### src/rtl/up_core_pkg.sv
// up_core_pkg: opcodes, FSM states and width helpers shared by the up_core_param slice
package up_core_pkg;
  localparam int OPC_W = 5;
  typedef enum logic [OPC_W-1:0] {
    OP_NOP = 5'h00, OP_LDI, OP_LDR, OP_STR, OP_LDM, OP_STM, OP_ADDI, OP_ADD, OP_ADC, OP_SUB,
    OP_AND, OP_OR, OP_XOR, OP_NOT, OP_SHL, OP_SHR, OP_JMP, OP_JZ, OP_JNZ, OP_JC, OP_CALL,
    OP_RET, OP_HALT
  } opcode_e;
  typedef enum logic [2:0] {S_IDLE, S_FETCH, S_EXEC, S_MEM, S_HALT} state_e;
  function automatic int ins_w(input int data_w);
    return OPC_W + data_w;
  endfunction
endpackage

### src/rtl/up_return_stack.sv
// up_return_stack: LIFO of return addresses; a push when full or a pop when empty is ignored
module up_return_stack #(
  parameter int STACK_DEPTH = 4,
  parameter int PC_W = 6
) (
  input  logic            clk,
  input  logic            rst,
  input  logic            push,
  input  logic            pop,
  input  logic [PC_W-1:0] din,
  output logic [PC_W-1:0] dout,
  output logic            full,
  output logic            empty
);
  localparam int SPW = $clog2(STACK_DEPTH + 1);
  logic [SPW-1:0] sp_q;
  logic [PC_W-1:0] mem_q [2**SPW];
  assign full = sp_q == SPW'(STACK_DEPTH);
  assign empty = sp_q == '0;
  assign dout = mem_q[sp_q - SPW'(1)];
  always_ff @(posedge clk or posedge rst)
    if (rst) sp_q <= '0;
    else if (push && !full) sp_q <= sp_q + SPW'(1);
    else if (pop && !empty) sp_q <= sp_q - SPW'(1);
  always_ff @(posedge clk)
    if (push && !full) mem_q[sp_q] <= din;
endmodule

### src/rtl/up_core_param.sv
// up_core_param: parametrised accumulator core with ready/valid fetch, sync data memory,
// Z/C flags, hardware call/return stack and a HALT state left only through Reset
module up_core_param import up_core_pkg::*; #(
  parameter int DATA_W = 8,
  parameter int PC_W = 6,
  parameter int REG_AW = 4,
  parameter int STACK_DEPTH = 4,
  localparam int INS_W = ins_w(DATA_W)
) (
  input  logic              clk,
  input  logic              Reset,
  input  logic              run,
  output logic              pm_req,
  output logic [PC_W-1:0]   pm_addr,
  input  logic              pm_valid,
  input  logic [INS_W-1:0]  pm_ins,
  output logic              dm_we,
  output logic [DATA_W-1:0] dm_addr,
  output logic [DATA_W-1:0] dm_wdata,
  input  logic [DATA_W-1:0] dm_rdata,
  input  logic [DATA_W-1:0] inR3,
  output logic              halted,
  output logic              stack_err,
  output logic [PC_W-1:0]   PC_Addr_o,
  output logic [DATA_W-1:0] Accu_out_o
);
  state_e state_q, state_d;
  logic [PC_W-1:0] pc_q, pc_d, pc_inc, tgt, st_dout;
  logic [DATA_W-1:0] acc_q, acc_d, x, r;
  logic [DATA_W:0] alu;
  logic [INS_W-1:0] ir_q, ir_d;
  logic [OPC_W-1:0] op;
  logic [REG_AW-1:0] idx;
  logic [DATA_W-1:0] regs_q [2**REG_AW];
  logic z_q, z_d, c_q, c_d, err_q, err_d, wa, reg_we, push, pop, st_full, st_empty;
  logic pm_req_q, dm_we_q, halted_q;
  assign op = ir_q[INS_W-1:DATA_W];
  assign x = ir_q[DATA_W-1:0];
  assign idx = x[REG_AW-1:0];
  assign tgt = x[PC_W-1:0];
  assign pc_inc = pc_q + PC_W'(1);
  assign r = idx == REG_AW'(3) ? inR3 : regs_q[idx];
  up_return_stack #(.STACK_DEPTH(STACK_DEPTH), .PC_W(PC_W)) u_stack (
    .clk(clk), .rst(Reset), .push(push), .pop(pop), .din(pc_inc),
    .dout(st_dout), .full(st_full), .empty(st_empty)
  );
  // alu carries {C, A}; ops that leave C alone feed c_q straight through
  always_comb begin
    alu = {c_q, acc_q};
    wa = 1'b1;
    case (op)
      OP_LDI:  alu = {c_q, x};
      OP_LDR:  alu = {c_q, r};
      OP_ADDI: alu = {1'b0, acc_q} + {1'b0, x};
      OP_ADD:  alu = {1'b0, acc_q} + {1'b0, r};
      OP_ADC:  alu = {1'b0, acc_q} + {1'b0, r} + (DATA_W+1)'(c_q);
      OP_SUB:  alu = {acc_q < r, acc_q - r};
      OP_AND:  alu = {c_q, acc_q & r};
      OP_OR:   alu = {c_q, acc_q | r};
      OP_XOR:  alu = {c_q, acc_q ^ r};
      OP_NOT:  alu = {c_q, ~acc_q};
      OP_SHL:  alu = {acc_q, 1'b0};
      OP_SHR:  alu = {acc_q[0], 1'b0, acc_q[DATA_W-1:1]};
      default: wa = 1'b0;
    endcase
  end
  always_comb begin
    state_d = state_q;
    pc_d = pc_q;
    acc_d = acc_q;
    z_d = z_q;
    c_d = c_q;
    ir_d = ir_q;
    err_d = err_q;
    reg_we = 1'b0;
    push = 1'b0;
    pop = 1'b0;
    case (state_q)
      S_IDLE:  state_d = run ? S_FETCH : S_IDLE;
      S_FETCH: if (pm_valid) begin ir_d = pm_ins; state_d = S_EXEC; end
      S_EXEC: begin
        state_d = run ? S_FETCH : S_IDLE;
        pc_d = pc_inc;
        if (wa) begin acc_d = alu[DATA_W-1:0]; c_d = alu[DATA_W]; z_d = alu[DATA_W-1:0] == '0; end
        case (op)
          OP_STR:  reg_we = idx != REG_AW'(3);
          OP_LDM:  state_d = S_MEM;
          OP_JMP:  pc_d = tgt;
          OP_JZ:   pc_d = z_q ? tgt : pc_inc;
          OP_JNZ:  pc_d = z_q ? pc_inc : tgt;
          OP_JC:   pc_d = c_q ? tgt : pc_inc;
          OP_CALL: begin push = !st_full; pc_d = st_full ? pc_q : tgt; end
          OP_RET:  begin pop = !st_empty; pc_d = st_empty ? pc_q : st_dout; end
          OP_HALT: state_d = S_HALT;
          default: ;
        endcase
        if ((op == OP_CALL && st_full) || (op == OP_RET && st_empty)) begin
          err_d = 1'b1;
          state_d = S_HALT;
        end
      end
      S_MEM: begin
        acc_d = dm_rdata;
        z_d = dm_rdata == '0;
        state_d = run ? S_FETCH : S_IDLE;
      end
      default: ;
    endcase
  end
  // strobes are registered from the next state so they line up with the state they belong to
  always_ff @(posedge clk or posedge Reset) begin
    if (Reset) begin
      state_q <= S_IDLE;
      pc_q <= '0;
      acc_q <= '0;
      z_q <= 1'b0;
      c_q <= 1'b0;
      ir_q <= '0;
      err_q <= 1'b0;
      pm_req_q <= 1'b0;
      dm_we_q <= 1'b0;
      halted_q <= 1'b0;
      for (int i = 0; i < 2**REG_AW; i++) regs_q[i] <= '0;
    end else begin
      state_q <= state_d;
      pc_q <= pc_d;
      acc_q <= acc_d;
      z_q <= z_d;
      c_q <= c_d;
      ir_q <= ir_d;
      err_q <= err_d;
      if (reg_we) regs_q[idx] <= acc_q;
      pm_req_q <= state_d == S_FETCH;
      dm_we_q <= state_d == S_EXEC && ir_d[INS_W-1:DATA_W] == OP_STM;
      halted_q <= state_d == S_HALT;
    end
  end
  assign pm_req = pm_req_q;
  assign pm_addr = pc_q;
  assign dm_we = dm_we_q;
  assign dm_addr = x;
  assign dm_wdata = acc_q;
  assign halted = halted_q;
  assign stack_err = err_q;
  assign PC_Addr_o = pc_q;
  assign Accu_out_o = acc_q;
endmodule

### config.mk
export PLATFORM = asap7
export DESIGN_NAME = up_core_param
export DESIGN_NICKNAME = d
export VERILOG_FILES = /design/src/rtl/up_core_pkg.sv /design/src/rtl/up_return_stack.sv /design/src/rtl/up_core_param.sv
export SDC_FILE = /design/constraint.sdc
export NUM_CORES = 1
export LEC_CHECK = 0
export BUFFER_PORTS_ARGS = -buffer_cell BUFx2_ASAP7_75t_R
export CAP_MARGIN = 10
export CORE_ASPECT_RATIO = 1.4
export CORE_MARGIN = 0.75
export CORE_UTILIZATION = 65
export CORNER = TC
export CTS_CLUSTER_DIAMETER = 15
export DETAILED_ROUTE_END_ITERATION = 12
export PLACE_DENSITY_LB_ADDON = 0.2
export RECOVER_POWER = 100
export SLEW_MARGIN = 20
export SYNTH_ARGS = -nofsm -noshare
export SYNTH_HDL_FRONTEND = slang
export SYNTH_HIERARCHICAL = 1
export SYNTH_MINIMUM_KEEP_SIZE = 0
export SYNTH_SLANG_ARGS = --single-unit
export TNS_END_PERCENT = 10
### constraint.sdc
# times in ps, capacitances in fF
create_clock -name clk -period 1150 [get_ports clk]
set_input_delay 287.5 -clock clk [delete_from_list [all_inputs] [get_ports clk]]
set_output_delay 287.5 -clock clk [all_outputs]
set_load 10 [all_outputs]
### asap7_excerpts/config.mk
# From asap7/config.mk (excerpt)
# A value set with ?= is a default, which the design's own settings replace.
export DONT_USE_CELLS          = *x1p*_ASAP7* *xp*_ASAP7*
export DONT_USE_CELLS          += SDF* ICG*
export PLACE_DENSITY ?= 0.60
export MIN_ROUTING_LAYER       ?= M2
export MIN_CLK_ROUTING_LAYER   ?= M4
export MAX_ROUTING_LAYER       ?= M7
### asap7_excerpts/tech.lef
# From asap7/lef/asap7_tech_1x_201209.lef (excerpt)
LAYER M1
  TYPE ROUTING ;
  DIRECTION VERTICAL ;
  PITCH 0.036 ;
  WIDTH 0.018 ;
END M1
LAYER M2
  TYPE ROUTING ;
  DIRECTION HORIZONTAL ;
  WIDTH 0.018 ;
  PITCH 0.045 0.036 ;
END M2
LAYER M3
  TYPE ROUTING ;
  DIRECTION VERTICAL ;
  PITCH 0.036 ;
  WIDTH 0.018 ;
END M3
LAYER M4
  TYPE ROUTING ;
  DIRECTION HORIZONTAL ;
  PITCH 0.048 ;
  WIDTH 0.024 ;
END M4
LAYER M5
  TYPE ROUTING ;
  DIRECTION VERTICAL ;
  PITCH 0.048 ;
  WIDTH 0.024 ;
END M5
LAYER M6
  TYPE ROUTING ;
  DIRECTION HORIZONTAL ;
  PITCH 0.064 ;
  WIDTH 0.032 ;
END M6
LAYER M7
  TYPE ROUTING ;
  DIRECTION VERTICAL ;
  PITCH 0.064 ;
  WIDTH 0.032 ;
  TYPE ROUTING ;
  DIRECTION VERTICAL ;
END M7
# From asap7/lef/asap7sc7p5t_28_R_1x_220121a.lef (excerpt)
SITE asap7sc7p5t
  CLASS CORE ;
  SIZE 0.054 BY 0.270 ;
END asap7sc7p5t
### asap7_excerpts/setRC.tcl
# From asap7/setRC.tcl (excerpt)
# Resistance in kohm and capacitance in fF, per um of wire. Final timing uses extracted values instead.
set_layer_rc -layer M2 -resistance 4.62311E-02 -capacitance 1.84542E-01
set_layer_rc -layer M3 -resistance 3.63251E-02 -capacitance 1.53955E-01
set_layer_rc -layer M4 -resistance 2.03083E-02 -capacitance 1.89434E-01
set_layer_rc -layer M5 -resistance 1.93005E-02 -capacitance 1.71593E-01
set_layer_rc -layer M6 -resistance 1.18619E-02 -capacitance 1.76146E-01
set_layer_rc -layer M7 -resistance 1.25311E-02 -capacitance 1.47030E-01
set_wire_rc -signal -resistance 3.23151E-02 -capacitance 1.73323E-01
set_wire_rc -clock -resistance 5.13971E-02 -capacitance 1.44549E-01
### asap7_excerpts/cells.lib
/* Excerpt of the cell library that the flow read, with its values unchanged. Cells: for some kinds
   of gate, the type with the most instances after synthesis of run 1. Some cells of the worst setup
   path after synthesis of run 1 are included. Some of that path's arcs have their delay table, with
   only the index points near the path's slews and loads. Where several tables fit an arc's edges,
   the slowest sets its delay; tables that set no delay on this path are left out. The other tables
   are samples, cut to their first index points. Units and nominal conditions, the same in each
   file, are given once. Everything else is left out. */
/* asap7/lib/NLDM/asap7sc7p5t_AO_RVT_TT_nldm_211120.lib.gz */
library (asap7sc7p5t_AO_RVT_TT_nldm_211120) {
  delay_model : table_lookup;
  capacitive_load_unit (1,ff);
  leakage_power_unit : "1pW";
  time_unit : "1ps";
  voltage_unit : "1V";
  nom_temperature : 25;
  nom_voltage : 0.7;
  operating_conditions (PVT_0P7V_25C) {
    process : 1;
    temperature : 25;
    voltage : 0.7;
  }
  lu_table_template (delay_template_7x7_x1) {
    variable_1 : input_net_transition;
    variable_2 : total_output_net_capacitance;
  }
  cell (AO22x2_ASAP7_75t_R) {
    area : 0.1458;
    pin (Y) {
      direction : output;
      function : "(A1 * A2) + (B1 * B2)";
      timing () {
        related_pin : "B1";
        timing_sense : positive_unate;
        timing_type : combinational;
        when : "(!A1 * A2 * B2)";
        cell_rise (delay_template_7x7_x1) {
          index_1 ("5, 10, 20, 40");
          index_2 ("1.44, 2.88, 5.76");
          values ( \
            "21.3248, 25.1231, 31.6145", \
            "22.4769, 26.2704, 32.7632", \
            "24.7333, 28.515, 35.0039", \
            "28.6439, 32.4983, 39.0616" \
          );
        }
      }
    }
    pin (A1) {
      direction : input;
      capacitance : 0.510194;
    }
    pin (A2) {
      direction : input;
      capacitance : 0.558678;
    }
    pin (B1) {
      direction : input;
      capacitance : 0.546109;
    }
    pin (B2) {
      direction : input;
      capacitance : 0.584891;
    }
  }
}
/* asap7/lib/NLDM/asap7sc7p5t_INVBUF_RVT_TT_nldm_220122.lib.gz */
library (asap7sc7p5t_INVBUF_RVT_TT_nldm_211120) {
  lu_table_template (delay_template_7x7_x1) {
    variable_1 : input_net_transition;
    variable_2 : total_output_net_capacitance;
  }
  cell (INVx1_ASAP7_75t_R) {
    area : 0.04374;
    pin (Y) {
      direction : output;
      function : "!A";
      timing () {
        related_pin : "A";
        timing_sense : negative_unate;
        timing_type : combinational;
        cell_rise (delay_template_7x7_x1) {
          index_1 ("5, 10");
          index_2 ("0.72, 1.44");
          values ( \
            "6.90715, 9.84125", \
            "8.69936, 11.6159" \
          );
        }
      }
    }
    pin (A) {
      direction : input;
      capacitance : 0.619928;
    }
  }
}
/* asap7/lib/NLDM/asap7sc7p5t_OA_RVT_TT_nldm_211120.lib.gz */
library (asap7sc7p5t_OA_RVT_TT_nldm_211120) {
  lu_table_template (delay_template_7x7_x1) {
    variable_1 : input_net_transition;
    variable_2 : total_output_net_capacitance;
  }
  cell (OA211x2_ASAP7_75t_R) {
    area : 0.11664;
    pin (Y) {
      direction : output;
      function : "(A1 * B * C) + (A2 * B * C)";
      timing () {
        related_pin : "A2";
        timing_sense : positive_unate;
        timing_type : combinational;
        cell_rise (delay_template_7x7_x1) {
          index_1 ("40, 80");
          index_2 ("1.44, 2.88, 5.76");
          values ( \
            "35.6082, 39.7212, 46.6285", \
            "43.3734, 47.622, 54.6366" \
          );
        }
      }
    }
    pin (A1) {
      direction : input;
      capacitance : 0.488092;
    }
    pin (A2) {
      direction : input;
      capacitance : 0.516908;
    }
    pin (B) {
      direction : input;
      capacitance : 0.393812;
    }
    pin (C) {
      direction : input;
      capacitance : 0.404454;
    }
  }
  cell (OA21x2_ASAP7_75t_R) {
    area : 0.10206;
    leakage_power () {
      value : 177.822;
    }
    pin (Y) {
      direction : output;
      function : "(A1 * B) + (A2 * B)";
    }
    pin (A1) {
      direction : input;
      capacitance : 0.554684;
    }
    pin (A2) {
      direction : input;
      capacitance : 0.584891;
    }
    pin (B) {
      direction : input;
      capacitance : 0.572654;
    }
  }
}
/* asap7/lib/NLDM/asap7sc7p5t_SEQ_RVT_TT_nldm_220123.lib */
library (asap7sc7p5t_SEQ_RVT_TT_nldm_220123) {
  power_lut_template (passive_power_template_7x1) {
    variable_1 : input_transition_time;
  }
  cell (DFFASRHQNx1_ASAP7_75t_R) {
    area : 0.37908;
    leakage_power () {
      value : 288.555;
    }
    pin (QN) {
      direction : output;
      function : "IQN";
    }
    pin (CLK) {
      direction : input;
      capacitance : 0.462899;
      internal_power () {
        when : "(!D * !RESETN * !SETN * !QN)";
        rise_power (passive_power_template_7x1) {
          index_1 ("5, 10");
          values ( \
            "0.267014, 0.264108" \
          );
        }
      }
    }
    pin (D) {
      direction : input;
      capacitance : 0.561679;
    }
    pin (RESETN) {
      direction : input;
      capacitance : 0.73979;
    }
    pin (SETN) {
      direction : input;
      capacitance : 1.07945;
    }
    ff (IQN,IQNN) {
      clear : "!SETN";
      clocked_on : "CLK";
      next_state : "!D";
      preset : "!RESETN";
    }
  }
}
/* asap7/lib/NLDM/asap7sc7p5t_SIMPLE_RVT_TT_nldm_211120.lib.gz */
library (asap7sc7p5t_SIMPLE_RVT_TT_nldm_211120) {
  lu_table_template (delay_template_7x7_x1) {
    variable_1 : input_net_transition;
    variable_2 : total_output_net_capacitance;
  }
  power_lut_template (power_template_7x7_x1) {
    variable_1 : input_transition_time;
    variable_2 : total_output_net_capacitance;
  }
  cell (FAx1_ASAP7_75t_R) {
    area : 0.20412;
    pin (CON) {
      direction : output;
      function : "(!A * !B) + (!A * !CI) + (!B * !CI)";
      timing () {
        related_pin : "B";
        timing_sense : negative_unate;
        timing_type : combinational;
        when : "(!A * CI)";
        cell_rise (delay_template_7x7_x1) {
          index_1 ("40, 80, 160");
          index_2 ("0.72, 1.44, 2.88, 5.76");
          values ( \
            "31.3969, 37.3889, 48.8179, 71.462", \
            "40.8673, 48.7859, 62.1696, 84.9943", \
            "53.9354, 64.2032, 82.0379, 110.416" \
          );
        }
      }
    }
    pin (SN) {
      direction : output;
      function : "(A * B * !CI) + (A * !B * CI) + (!A * B * CI) + (!A * !B * !CI)";
    }
    pin (A) {
      direction : input;
      capacitance : 1.82696;
    }
    pin (B) {
      direction : input;
      capacitance : 1.99671;
    }
    pin (CI) {
      direction : input;
      capacitance : 1.49446;
    }
  }
  cell (NAND2x1_ASAP7_75t_R) {
    area : 0.08748;
    leakage_power () {
      value : 91.2355;
    }
    pin (Y) {
      direction : output;
      function : "(!A) + (!B)";
      timing () {
        related_pin : "B";
        timing_sense : negative_unate;
        timing_type : combinational;
        cell_fall (delay_template_7x7_x1) {
          index_1 ("40, 80, 160");
          index_2 ("2.88, 5.76, 11.52");
          values ( \
            "23.1671, 32.7547, 49.335", \
            "30.0204, 43.0511, 62.8081", \
            "38.4652, 56.308, 82.4591" \
          );
        }
      }
      internal_power () {
        related_pin : "B";
        rise_power (power_template_7x7_x1) {
          index_1 ("5, 10, 20");
          index_2 ("0.72, 1.44, 2.88");
          values ( \
            "0.193895, 0.201608, 0.207855", \
            "0.186267, 0.19231, 0.1993", \
            "0.178721, 0.183319, 0.190284" \
          );
        }
      }
    }
    pin (A) {
      direction : input;
      capacitance : 0.990183;
    }
    pin (B) {
      direction : input;
      capacitance : 0.990331;
    }
  }
  cell (OR5x1_ASAP7_75t_R) {
    area : 0.11664;
    pin (Y) {
      direction : output;
      function : "(A) + (B) + (C) + (D) + (E)";
      timing () {
        related_pin : "A";
        timing_sense : positive_unate;
        timing_type : combinational;
        cell_fall (delay_template_7x7_x1) {
          index_1 ("10, 20, 40");
          index_2 ("1.44, 2.88");
          values ( \
            "42.1319, 49.4016", \
            "44.2094, 51.4692", \
            "49.4377, 56.6735" \
          );
        }
      }
    }
    pin (A) {
      direction : input;
      capacitance : 0.516661;
    }
    pin (B) {
      direction : input;
      capacitance : 0.469667;
    }
    pin (C) {
      direction : input;
      capacitance : 0.468006;
    }
    pin (D) {
      direction : input;
      capacitance : 0.468636;
    }
    pin (E) {
      direction : input;
      capacitance : 0.505944;
    }
  }
  cell (XNOR2x1_ASAP7_75t_R) {
    area : 0.17496;
    pin (Y) {
      direction : output;
      function : "(A * B) + (!A * !B)";
      timing () {
        related_pin : "A";
        timing_sense : positive_unate;
        timing_type : combinational;
        when : "B";
        cell_fall (delay_template_7x7_x1) {
          index_1 ("20, 40, 80");
          index_2 ("0.72, 1.44, 2.88");
          values ( \
            "22.6639, 24.9484, 29.152", \
            "27.9816, 30.2574, 34.5572", \
            "35.312, 37.8061, 42.2731" \
          );
        }
      }
    }
    pin (A) {
      direction : input;
      capacitance : 1.51956;
    }
    pin (B) {
      direction : input;
      capacitance : 1.51635;
    }
  }
}
### Use of the excerpt's cells after synthesis of run 1

Instances and area
* NAND2x1: number 227, area 19.858 um^2
* OA21x2: number 172, area 17.554 um^2
* DFFASRHQNx1: number 159, area 60.274 um^2
* INVx1: number 98, area 4.287 um^2
* OA211x2: number 48, area 5.599 um^2
* FAx1: number 7, area 1.429 um^2
* OR5x1: number 4, area 0.467 um^2
* XNOR2x1: number 2, area 0.350 um^2
* AO22x2: number 1, area 0.146 um^2
* other types (47): number 739, area 86.051 um^2
* total: number 1457, area 196.014 um^2

### Worst setup path after synthesis of run 1, arc by arc

OpenSTA, ideal clock, no wires.

* path type: input-to-reg
* arrival at the input port: 287.5 ps

Arcs
* INVx1: timing arc A to Y, edge in and out fall to rise, input slew 0.0 ps, load capacitance 0.46 fF, cell delay 4.1 ps
* AO221x1: timing arc A1 to Y, edge in and out rise to rise, input slew 5.5 ps, load capacitance 4.27 fF, cell delay 42.1 ps
* NAND2x1: timing arc B to Y, edge in and out rise to fall, input slew 43.3 ps, load capacitance 5.66 fF, cell delay 33.3 ps
* FAx1: timing arc B to CON, edge in and out fall to rise, input slew 43.5 ps, load capacitance 1.70 fF, cell delay 40.5 ps
* OA211x2: timing arc A2 to Y, edge in and out rise to rise, input slew 56.3 ps, load capacitance 1.84 fF, cell delay 39.9 ps
* AO22x2: timing arc B1 to Y, edge in and out rise to rise, input slew 16.9 ps, load capacitance 2.30 fF, cell delay 26.3 ps
* AOI211x1: timing arc A1 to Y, edge in and out rise to fall, input slew 16.7 ps, load capacitance 4.20 fF, cell delay 37.3 ps
* XNOR2x1: timing arc A to Y, edge in and out fall to fall, input slew 63.6 ps, load capacitance 2.07 fF, cell delay 36.7 ps
* OR5x1: timing arc A to Y, edge in and out fall to fall, input slew 25.2 ps, load capacitance 2.48 fF, cell delay 50.8 ps
* XOR2x1: timing arc B to Y, edge in and out fall to fall, input slew 28.8 ps, load capacitance 0.52 fF, cell delay 28.7 ps
* OA211x2: timing arc A2 to Y, edge in and out fall to fall, input slew 13.6 ps, load capacitance 2.22 fF, cell delay 36.1 ps
* AOI21x1: timing arc A1 to Y, edge in and out fall to rise, input slew 18.3 ps, load capacitance 0.56 fF, cell delay 12.0 ps

* data arrival time: 675.3 ps
* data required time: 1126.2 ps
* path slack: 450.9 ps

==> results of run 1 <==
-- flip-flops by register name, summed over array words and instances (netlist names) --
signal / flops
regs_q: 120
c_q: 1
PC_Addr_o: 6
z_q: 1
pm_req: 1
stack_err: 1
state_q: 3
ir_q: 13
Accu_out_o: 8
u_stack/sp_q: 3
halted: 1
dm_we: 1
u_stack/mem_q: 42
-- worst max-delay path by stage --
| stage | from | endpoint | cells past startpoint |
|---|---|---|---|
| after floorplan | Reset | Accu_out_o[0] | 1 |
| after global placement | inR3[1] | Accu_out_o[7] | 13 |
| after detailed placement | inR3[1] | Accu_out_o[7] | 13 |
| after CTS | ir_q[1] | Accu_out_o[7] | 14 |
| after global routing | ir_q[1] | Accu_out_o[7] | 14 |
| final | ir_q[1] | Accu_out_o[7] | 14 |
-- per-layer routing --
layer / up-vias / routed length, um / track usage (%)
M7: - / 0 / 0
M6: 0 / 0 / 0
M5: 0 / 151 / 3.711
M4: 126 / 479 / 2.094
M3: 1005 / 2382 / 33.64
M2: 7799 / 1342 / 31.53
M1: 5118 / - / -
-- final cells by class --
class	count	share of cell area (%)
clock buffer	42	3.299
clock inverter	2	0.06989
inverter	102	2.201
multi-input combinational	1019	51.32
sequential	201	34.76
tap	150	2.097
tie	159	3.334
timing repair buffer	83	2.914
-- power by group --
group	leakage (nW)	switching [mW]	internal (mW)
logic	119	0.452	0.323
registers	32.5	0.0541	0.193
clock network	9.53	0.0756	0.115
-- logic make-up after synthesis --
kind of cell,Yosys count,synth area share [%]
buffers and inverters,235,8.279
and+or+nand+nor,496,22.84
DFF,201,37.00
xor gates and xnor gates,30,2.477
other,2,0.04463
AOI/OAI and AO/OA,476,27.96
adders and majority gates,17,1.398
-- stage by stage --
| step | utilization, % | cell area [um^2] |
|---|---|---|
| 6_report | 70.40 | 208.6 |
| 2_1_floorplan | - | 202.9 |
| 4_1_cts | 70.54 | 209.0 |
| 3_3_place_gp | 68.17 | 202.0 |
| 3_5_place_dp | 68.17 | 202.0 |
| 5_1_grt | 70.40 | 208.6 |
-- placed cells by master (no fill, tap or decap), types with 14 or more instances in the layout --
| master | instances |
|---|---|
| AND2x2 | 49 |
| AND3x1 | 34 |
| AND4x1 | 14 |
| AO21x1 | 102 |
| AO221x1 | 28 |
| AOI21x1 | 21 |
| BUFx2 | 85 |
| BUFx8 | 25 |
| DFFASRHQNx1 | 159 |
| DFFHQNx1 | 42 |
| INVx1 | 100 |
| NAND2x1 | 227 |
| NOR2x1 | 49 |
| OA211x2 | 48 |
| OA21x2 | 172 |
| OAI21x1 | 26 |
| OR2x2 | 45 |
| OR3x1 | 46 |
| OR4x1 | 16 |
| TIEHIx1 | 159 |
| XNOR2x2 | 24 |
==> out/metrics.yaml, run 1 <==
outcome: "finished with violations"
violations: "capacitance limit, slew limit"
grt_pass1_vias: 12800
maxCapViolCount: 2
post-cts-setup-buffers: 0
synth_top_cell_area_share_pct: 30.75
grt-ovfl-total: 0
syn_avg_cell_area_um2: 0.1345
fp.dieH_um: 22.05
io-pin-count: 73
setup_tns_ps: 0
fmax_ghz: 1.154
die_area_um2: 356.6
fill_cells: 1583
core-area_um2: 296.3
nNetsFinal: 1630
slowest_stage: "INVx1"
rsz0062_at_grt: "false"
hpwl_mm: 3.041
dp_worst_setup_slack_ps: 386.0
timing.rr.start: "ir_q[1]"
critPathLaunchType: "flip-flop"
critPathTopFamily: "compound AO/OA/AOI/OAI gates"
finalSetupViolations: 0
drive_above_1_share_pct: 32.21
area_delta_synth_final_pct: 6.434
clock_sinks: 201
p_per_area_nw_per_um2: 5810
grt_pass1_wl_mm: 6.729
r2r-end: "Accu_out_o[7]"
path_class: "reg -> reg"
syn_inst: 1457
dp_cells: 1714
drtIter0Drc: 363
yosysUniqueCellTypes: 56
cts_tree: "done"
hold_path_class: "reg -> reg"
rrSetupSlack_ps: 283
vias_per_cell: 7.991
synth.cell_area_um2: 196.0
clk_latency_ps: 100
min_period_ps: 866.6
final_cells: 1758
cp.required_ps: 1230
cts_hold_buf: 0
synth.yosys.warnings: 34
via_count: 14050
drc_errors: 0
slew-limit-headroom_pct: -65.52
irDropWorstVdd_uv: 2467
worstHoldPathCells: 1
fp.dieW_um: 16.18
clockBufferDepth: 3
crit_path_max_incr_delay_ps: 199
io_buffer_count: 72
synthArstFlopShare_pct: 79.10
cp_max_fo: 36
clkSlewWorstSetupHoldPaths_ps: 17
min_from: "u_stack/mem_q[2][5]"
synth-seq-area-share_pct: 37.00
finalPower_mw: 1.212
yosys-top-cells-area: "DFFASRHQNx1, NAND2x1, OA21x2"
whs_ps: 52.12
ant_nets: 0
worst_slew_pin_slew_ps: 529.7
synth_top_cell_by_area: "DFFASRHQNx1"
ys.flop_type: "DFFASRHQNx1"
holdPathEnd: "u_stack/mem_q[2][5]"
synth_most_common_cell: "NAND2x1"
finalClockSkew_ps: 7.358
period_share_pct: 75.35
finalHoldViolations: 0
wirelength_mm: 4.355
routedWlPerCell_um: 2.477
setup_slack_ps: 283.4
synth-seq-cells: 201
htree_levels: 1
rows: 75
rr_worst_depth: 14
cts_resized: 0
dr.pass1.iters: 4
slew_violations: 196
worstPathCellList: "INVx1, AO21x1, AO221x1, AO221x1, NAND2x1, FAx1, OA211x2, AO22x1, AOI211x1, XNOR2x1, OR5x1, XOR2x1, OA211x2, AOI21x1"
grt_start_max_net_pins: 105
place_congestion: 0.6187
p_leak_nw: 160.6
initial_core_util_pct: 66.15
critPathCaptureType: "flip-flop"
grt_use_total_pct: 14.65
antennaDiodeCount: 0
worstPathArrival_ps: 947
multi_input_area_um2: 107.1
numCtsBuffers: 24
cts-root-buf: "BUFx4"
critical_path_buf_inv_count: 1
synth_commonest_cells: "NAND2x1, OA21x2, DFFASRHQNx1"
ff_latch_area_um2: 72.52
Power figures use the tool's default switching activity.
==> run 2, diff against run 1 <==
Settings changed: CORE_UTILIZATION 65 to 62.
Clock period 1150 ps to 870 ps, I/O delays scaled along.
==> run 2 against run 1 <==
Largest cell class unchanged. Worst hold slack is essentially flat. The run still ends with capacitance limit, slew limit unresolved. Maximum frequency grew 11%. First-iteration DRC count grew 14%. Critical endpoint unchanged.
==> out/metrics.yaml, run 2 (synthesis results as in run 1) <==
ff_latch_area_um2: 72.52  # unchanged
wirelength_mm: 4.557  # +4.6%
min_period_ps: 777.6  # -88.98 ps
ant_nets: 0  # unchanged
hpwl_mm: 3.273  # +7.6%
violations: "capacitance limit, slew limit"
grt_start_max_net_pins: 99  # -5.7%
drive_above_1_share_pct: 32.38  # +0.17 points
cts_tree: "done"
area_delta_synth_final_pct: 6.367  # about the same
regMostFlops: "regs_q"
finalHoldViolations: 0  # unchanged
irDropWorstVdd_uv: 4489  # +82%
hold_path_class: "reg -> reg"
critPathCaptureType: "flip-flop"
path_class: "reg -> reg"
htree_levels: 1  # unchanged
post-cts-setup-buffers: 0  # unchanged
top_layer: "M5"
clkSlewWorstSetupHoldPaths_ps: 18  # about the same
rows: 77  # +2.7%
cp.required_ps: 946  # -284 ps
core-area_um2: 312.1  # +5.3%
antennaDiodeCount: 0  # unchanged
grt_use_total_pct: 14.83  # +0.18 points
cts_hold_buf: 0  # unchanged
vias_per_cell: 8.074  # +1.0%
final_cell_mix: "NAND2x1, OA21x2, DFFASRHQNx1, TIEHIx1, AO21x1"
drtIter0Drc: 413  # +14%
cp_max_fo: 36  # unchanged
via_count: 14260  # +1.5%
clk_latency_ps: 101  # about the same
numCtsBuffers: 23  # -4.2%
post-route-util_pct: 66.80  # -3.6 points
grt-ovfl-total: 0  # unchanged
reg.largest.list: "regs_q: 120 flops, u_stack/mem_q: 42 flops, ir_q: 13 flops"
fp.dieW_um: 16.53  # +2.2%
cts_resized: 0  # unchanged
io_buffer_count: 72  # unchanged
finalClockSkew_ps: 8.885  # +1.527 ps
multi_input_area_um2: 107.1  # unchanged
slew-limit-headroom_pct: -67.16  # -1.6 points
fp.dieH_um: 22.54  # +2.2%
rsz0062_at_grt: "false"
p_per_area_nw_per_um2: 7611  # +31%
finalSetupViolations: 0  # unchanged
slew_violations: 97  # -51%
grt_pass1_wl_mm: 6.947  # +3.2%
place_congestion: 0.6141  # -0.74%
setup_tns_ps: 0  # unchanged
nNetsFinal: 1636  # +0.37%
outcome: "finished with violations"
initial_core_util_pct: 62.81  # -3.3 points
worstPathArrival_ps: 854  # -93 ps
cts-root-buf: "BUFx4"
critPathLaunchType: "flip-flop"
largest_reg_flops: 120  # unchanged
p_leak_nw: 160.0  # -0.35%
fmax_ghz: 1.286  # +11%
maxCapViolCount: 1  # -1
routedWlPerCell_um: 2.580  # +4.2%
drc_errors: 0  # unchanged
fill_cells: 1691  # +6.8%
die_area_um2: 372.5  # +4.5%
clockBufferDepth: 3  # unchanged
worst_slew_pin_slew_ps: 534.9  # +5.239 ps
wl_m4_um: 421  # -12%
layout_commonest_cell: "NAND2x1"
period_share_pct: 89.38  # +14 points
grt_pass1_vias: 12840  # +0.28%
clock_sinks: 201  # unchanged
wl_m2_mm: 1.351  # +0.67%
io-pin-count: 73  # unchanged
dr.pass1.iters: 4  # unchanged
wl_m3_mm: 2.525  # +6.0%
run 2: worst paths after layout:
path	slack, ps	end	start	cells after the start
worst max-delay path	92	Accu_out_o[7]	ir_q[1]	14
worst min register to register	52	u_stack/mem_q[2][5]	u_stack/mem_q[2][5]	1
max in group asynchronous	218	regs_q[124]	Reset	5
worst min-delay path	52	u_stack/mem_q[2][5]	u_stack/mem_q[2][5]	1
worst max register to register	92	Accu_out_o[7]	ir_q[1]	14
min in group asynchronous	121	u_stack/sp_q[0]	Reset	2
run 2: cell type report:
class                   count  share of cell area (%)
well taps                 154                   2.154
inverters                 102                   2.203
repair buffers             90                   3.203
tie cells                 159                   3.336
multi-input cells        1019                   51.36
flip-flops and latches    201                   34.78
clock inverters             1                 0.05594
clock buffers              40                   2.909
run 2: critical path: stages (launching register included):
cell and delay (ps):
DFFASRHQNx1 81, INVx1 172, AO21x1 49, AO221x1 26, AO221x1 43, NAND2x1 38
FAx1 48, OA211x2 41, AO22x1 32, AOI211x1 43, XNOR2x1 39, OR5x1 52
XOR2x1 29, OA211x2 37, AOI21x1 13
run 2: stage by stage:
stage / std cells / power (mW) / area [um^2] / setup slack [ps] / hold slack, ps
final: 1766 / 1.587 / 208.5 / 92.40 / 52.10
after global routing: 1766 / 1.635 / 208.5 / 68.45 / 54.41
after CTS: 1764 / 1.580 / 208.8 / 148.4 / 53.10
after detailed placement: 1723 / 1.353 / 202.6 / 148.8 / 53.00
after global placement: 1723 / 1.347 / 202.6 / 158.4 / 52.01
after floorplan: 1614 / 1.251 / 202.9 / 213.3 / 50.31
run 2: metal layers:
| layer | vias up | track usage (%) |
|---|---|---|
| M1 | 5131 | - |
| M2 | 8009 | 30.16 |
| M3 | 969 | 34.17 |
| M4 | 149 | 1.594 |
| M5 | 0 | 5.776 |
| M6 | 0 | 0 |
| M7 | - | 0 |
run 2: report_power, final:
group          internal (mW)  leakage [nW]  switching (mW)
clock network          0.131          8.22          0.0972
registers              0.255          32.5          0.0691
logic                  0.430           119           0.605
==> run 3, diff against run 2 <==
Settings changed: RECOVER_POWER 100 to 50.
==> run 3 against run 2 <==
Largest cell class unchanged. Non-clock buffer count stayed put. Register-to-register slack better by 39 ps. Combinational power hardly changed. Worst hold slack hardly changed. Sequential share of layout area hardly changed. The run still ends with capacitance limit, slew limit unresolved. Sequential power hardly changed. Via count is 0.40% lower. First-iteration DRC count is 0.97% higher. Clock-buffer cell count stayed put.
==> out/metrics.yaml, run 3 (synthesis results as in run 1) <==
outcome: "finished with violations"
violations: "capacitance limit, slew limit"
min_period_ps: 738.1  # -39.49 ps
grt_start_max_net_pins: 99  # unchanged
nNetsFinal: 1636  # unchanged
initial_core_util_pct: 62.81  # unchanged
cp_max_fo: 19  # -47%
cp.required_ps: 946  # about the same
dr.pass1.iters: 4  # unchanged
fmax_ghz: 1.355  # +5.4%
core-area_um2: 312.1  # unchanged
fp.dieW_um: 16.53  # unchanged
worst_slew_pin_slew_ps: 534.7  # -0.1917 ps
maxCapViolCount: 1  # unchanged
finalSetupViolations: 0  # unchanged
via_count: 14200  # -0.40%
worstPathCellList: "INVx1, AND2x2, AO221x1, AO221x1, NAND2x1, FAx1, OA211x2, AO22x2, AOI211x1, XNOR2x1, OR5x1, XOR2x1, OA211x2, AOI21x1"
critPathLaunchType: "flip-flop"
cts_tree: "done"
antennaDiodeCount: 0  # unchanged
vias_per_cell: 8.041  # -0.40%
numCtsBuffers: 23  # unchanged
cts-root-buf: "BUFx4"
slew_violations: 60  # -38%
hold_path_class: "reg -> reg"
clkSlewWorstSetupHoldPaths_ps: 17  # about the same
drive_above_1_share_pct: 32.57  # +0.19 points
regMostFlops: "regs_q"
wirelength_mm: 4.566  # +0.20%
final_cell_mix: "NAND2x1, OA21x2, DFFASRHQNx1, TIEHIx1, AO21x1"
worstPathArrival_ps: 814  # -40 ps
io-pin-count: 73  # unchanged
slowest_stage: "DFFASRHQNx1"
reg.largest.list: "regs_q: 120 flops, u_stack/mem_q: 42 flops, ir_q: 13 flops"
ant_nets: 0  # unchanged
p_per_area_nw_per_um2: 7605  # about the same
rows: 77  # unchanged
post-cts-setup-buffers: 0  # unchanged
drc_errors: 0  # unchanged
drtIter0Drc: 417  # +0.97%
grt-ovfl-total: 0  # unchanged
clk_latency_ps: 101  # about the same
crit_path_max_incr_delay_ps: 111  # -61 ps
grt_pass1_wl_mm: 6.947  # unchanged
fp.dieH_um: 22.54  # unchanged
p_leak_nw: 160.6  # +0.39%
io_buffer_count: 72  # unchanged
largest_reg_flops: 120  # unchanged
clock_sinks: 201  # unchanged
period_share_pct: 84.84  # -4.5 points
finalHoldViolations: 0  # unchanged
grt_pass1_vias: 12840  # unchanged
setup_tns_ps: 0  # unchanged
area_delta_synth_final_pct: 6.486
finalPower_mw: 1.587  # about the same
layout_commonest_cell: "NAND2x1"
critPathCaptureType: "flip-flop"
finalClockSkew_ps: 8.944  # +0.05877 ps
routedWlPerCell_um: 2.586  # +0.20%
die_area_um2: 372.5  # unchanged
cts_hold_buf: 0  # unchanged
htree_levels: 1  # unchanged
grt_use_total_pct: 14.83  # unchanged
rsz0062_at_grt: "false"
place_congestion: 0.6141  # unchanged
cts_resized: 0  # unchanged
irDropWorstVdd_uv: 4484  # -0.11%
clockBufferDepth: 3  # unchanged
slew-limit-headroom_pct: -67.10  # about the same
path_class: "reg -> reg"
hpwl_mm: 3.273  # unchanged
## run 3: layout make-up
cell class | count | area (um^2)
inverter | 102 | 4.666
multi-input combinational | 1019 | 107.1
fill | 1681 | 103.4
tap | 154 | 4.491
clock buffer | 40 | 6.065
timing repair buffer | 90 | 6.823
sequential | 201 | 72.52
clock inverter | 1 | 0.1166
tie | 159 | 6.955
## run 3: power breakdown
group	leakage (nW)	internal, mW	switching, mW
combinational	120	0.430	0.605
clock	8.22	0.131	0.0975
sequential	32.5	0.255	0.0698
total	161	0.815	0.772
## run 3: metrics by stage
stage	std cells	setup slack [ps]	hold WS, ps	area [um^2]	utilization [%]
after global placement	1723	158.4	52.01	202.6	64.92
after detailed placement	1723	148.8	53.00	202.6	64.92
after floorplan	1614	213.3	50.31	202.9	-
final	1766	131.9	52.10	208.7	66.88
after global routing	1766	116.5	54.41	208.7	66.88
after CTS	1764	148.4	53.10	208.8	66.90
## run 3: routing by layer
| metal | global-route usage, % | wire [um] | vias to the layer above | share of wire [%] |
|---|---|---|---|---|
| M2 | 30.16 | 1354 | 7972 | 30 |
| M1 | - | - | 5131 | - |
| M4 | 1.594 | 425 | 153 | 9.3 |
| M3 | 34.17 | 2522 | 945 | 55 |
| M7 | 0 | 0 | - | 0 |
| M6 | 0 | 0 | 0 | 0 |
| M5 | 5.776 | 262 | 0 | 5.7 |
## run 3: path summary, 6_finish.rpt
kind | start | end | slack [ps] | cells past startpoint
setup / recovery | ir_q[0] | Accu_out_o[7] | 132 | 14
hold / removal | u_stack/mem_q[2][5] | u_stack/mem_q[2][5] | 52 | 1
setup reg to reg | ir_q[0] | Accu_out_o[7] | 132 | 14
hold reg to reg | u_stack/mem_q[2][5] | u_stack/mem_q[2][5] | 52 | 1
max in group asynchronous | Reset | regs_q[124] | 215 | 5
min in group asynchronous | Reset | u_stack/sp_q[0] | 121 | 2
## run 3: critical path, delay by kind of cell, from the launching register on
family                     cells  cell delay (ps)
AOI/OAI and AO/OA              7              247
xor gates and xnor gates       2               53
adders and majority gates      1               46
buffers and inverters          1               96
DFF                            1              111
and+or+nand+nor                3              153
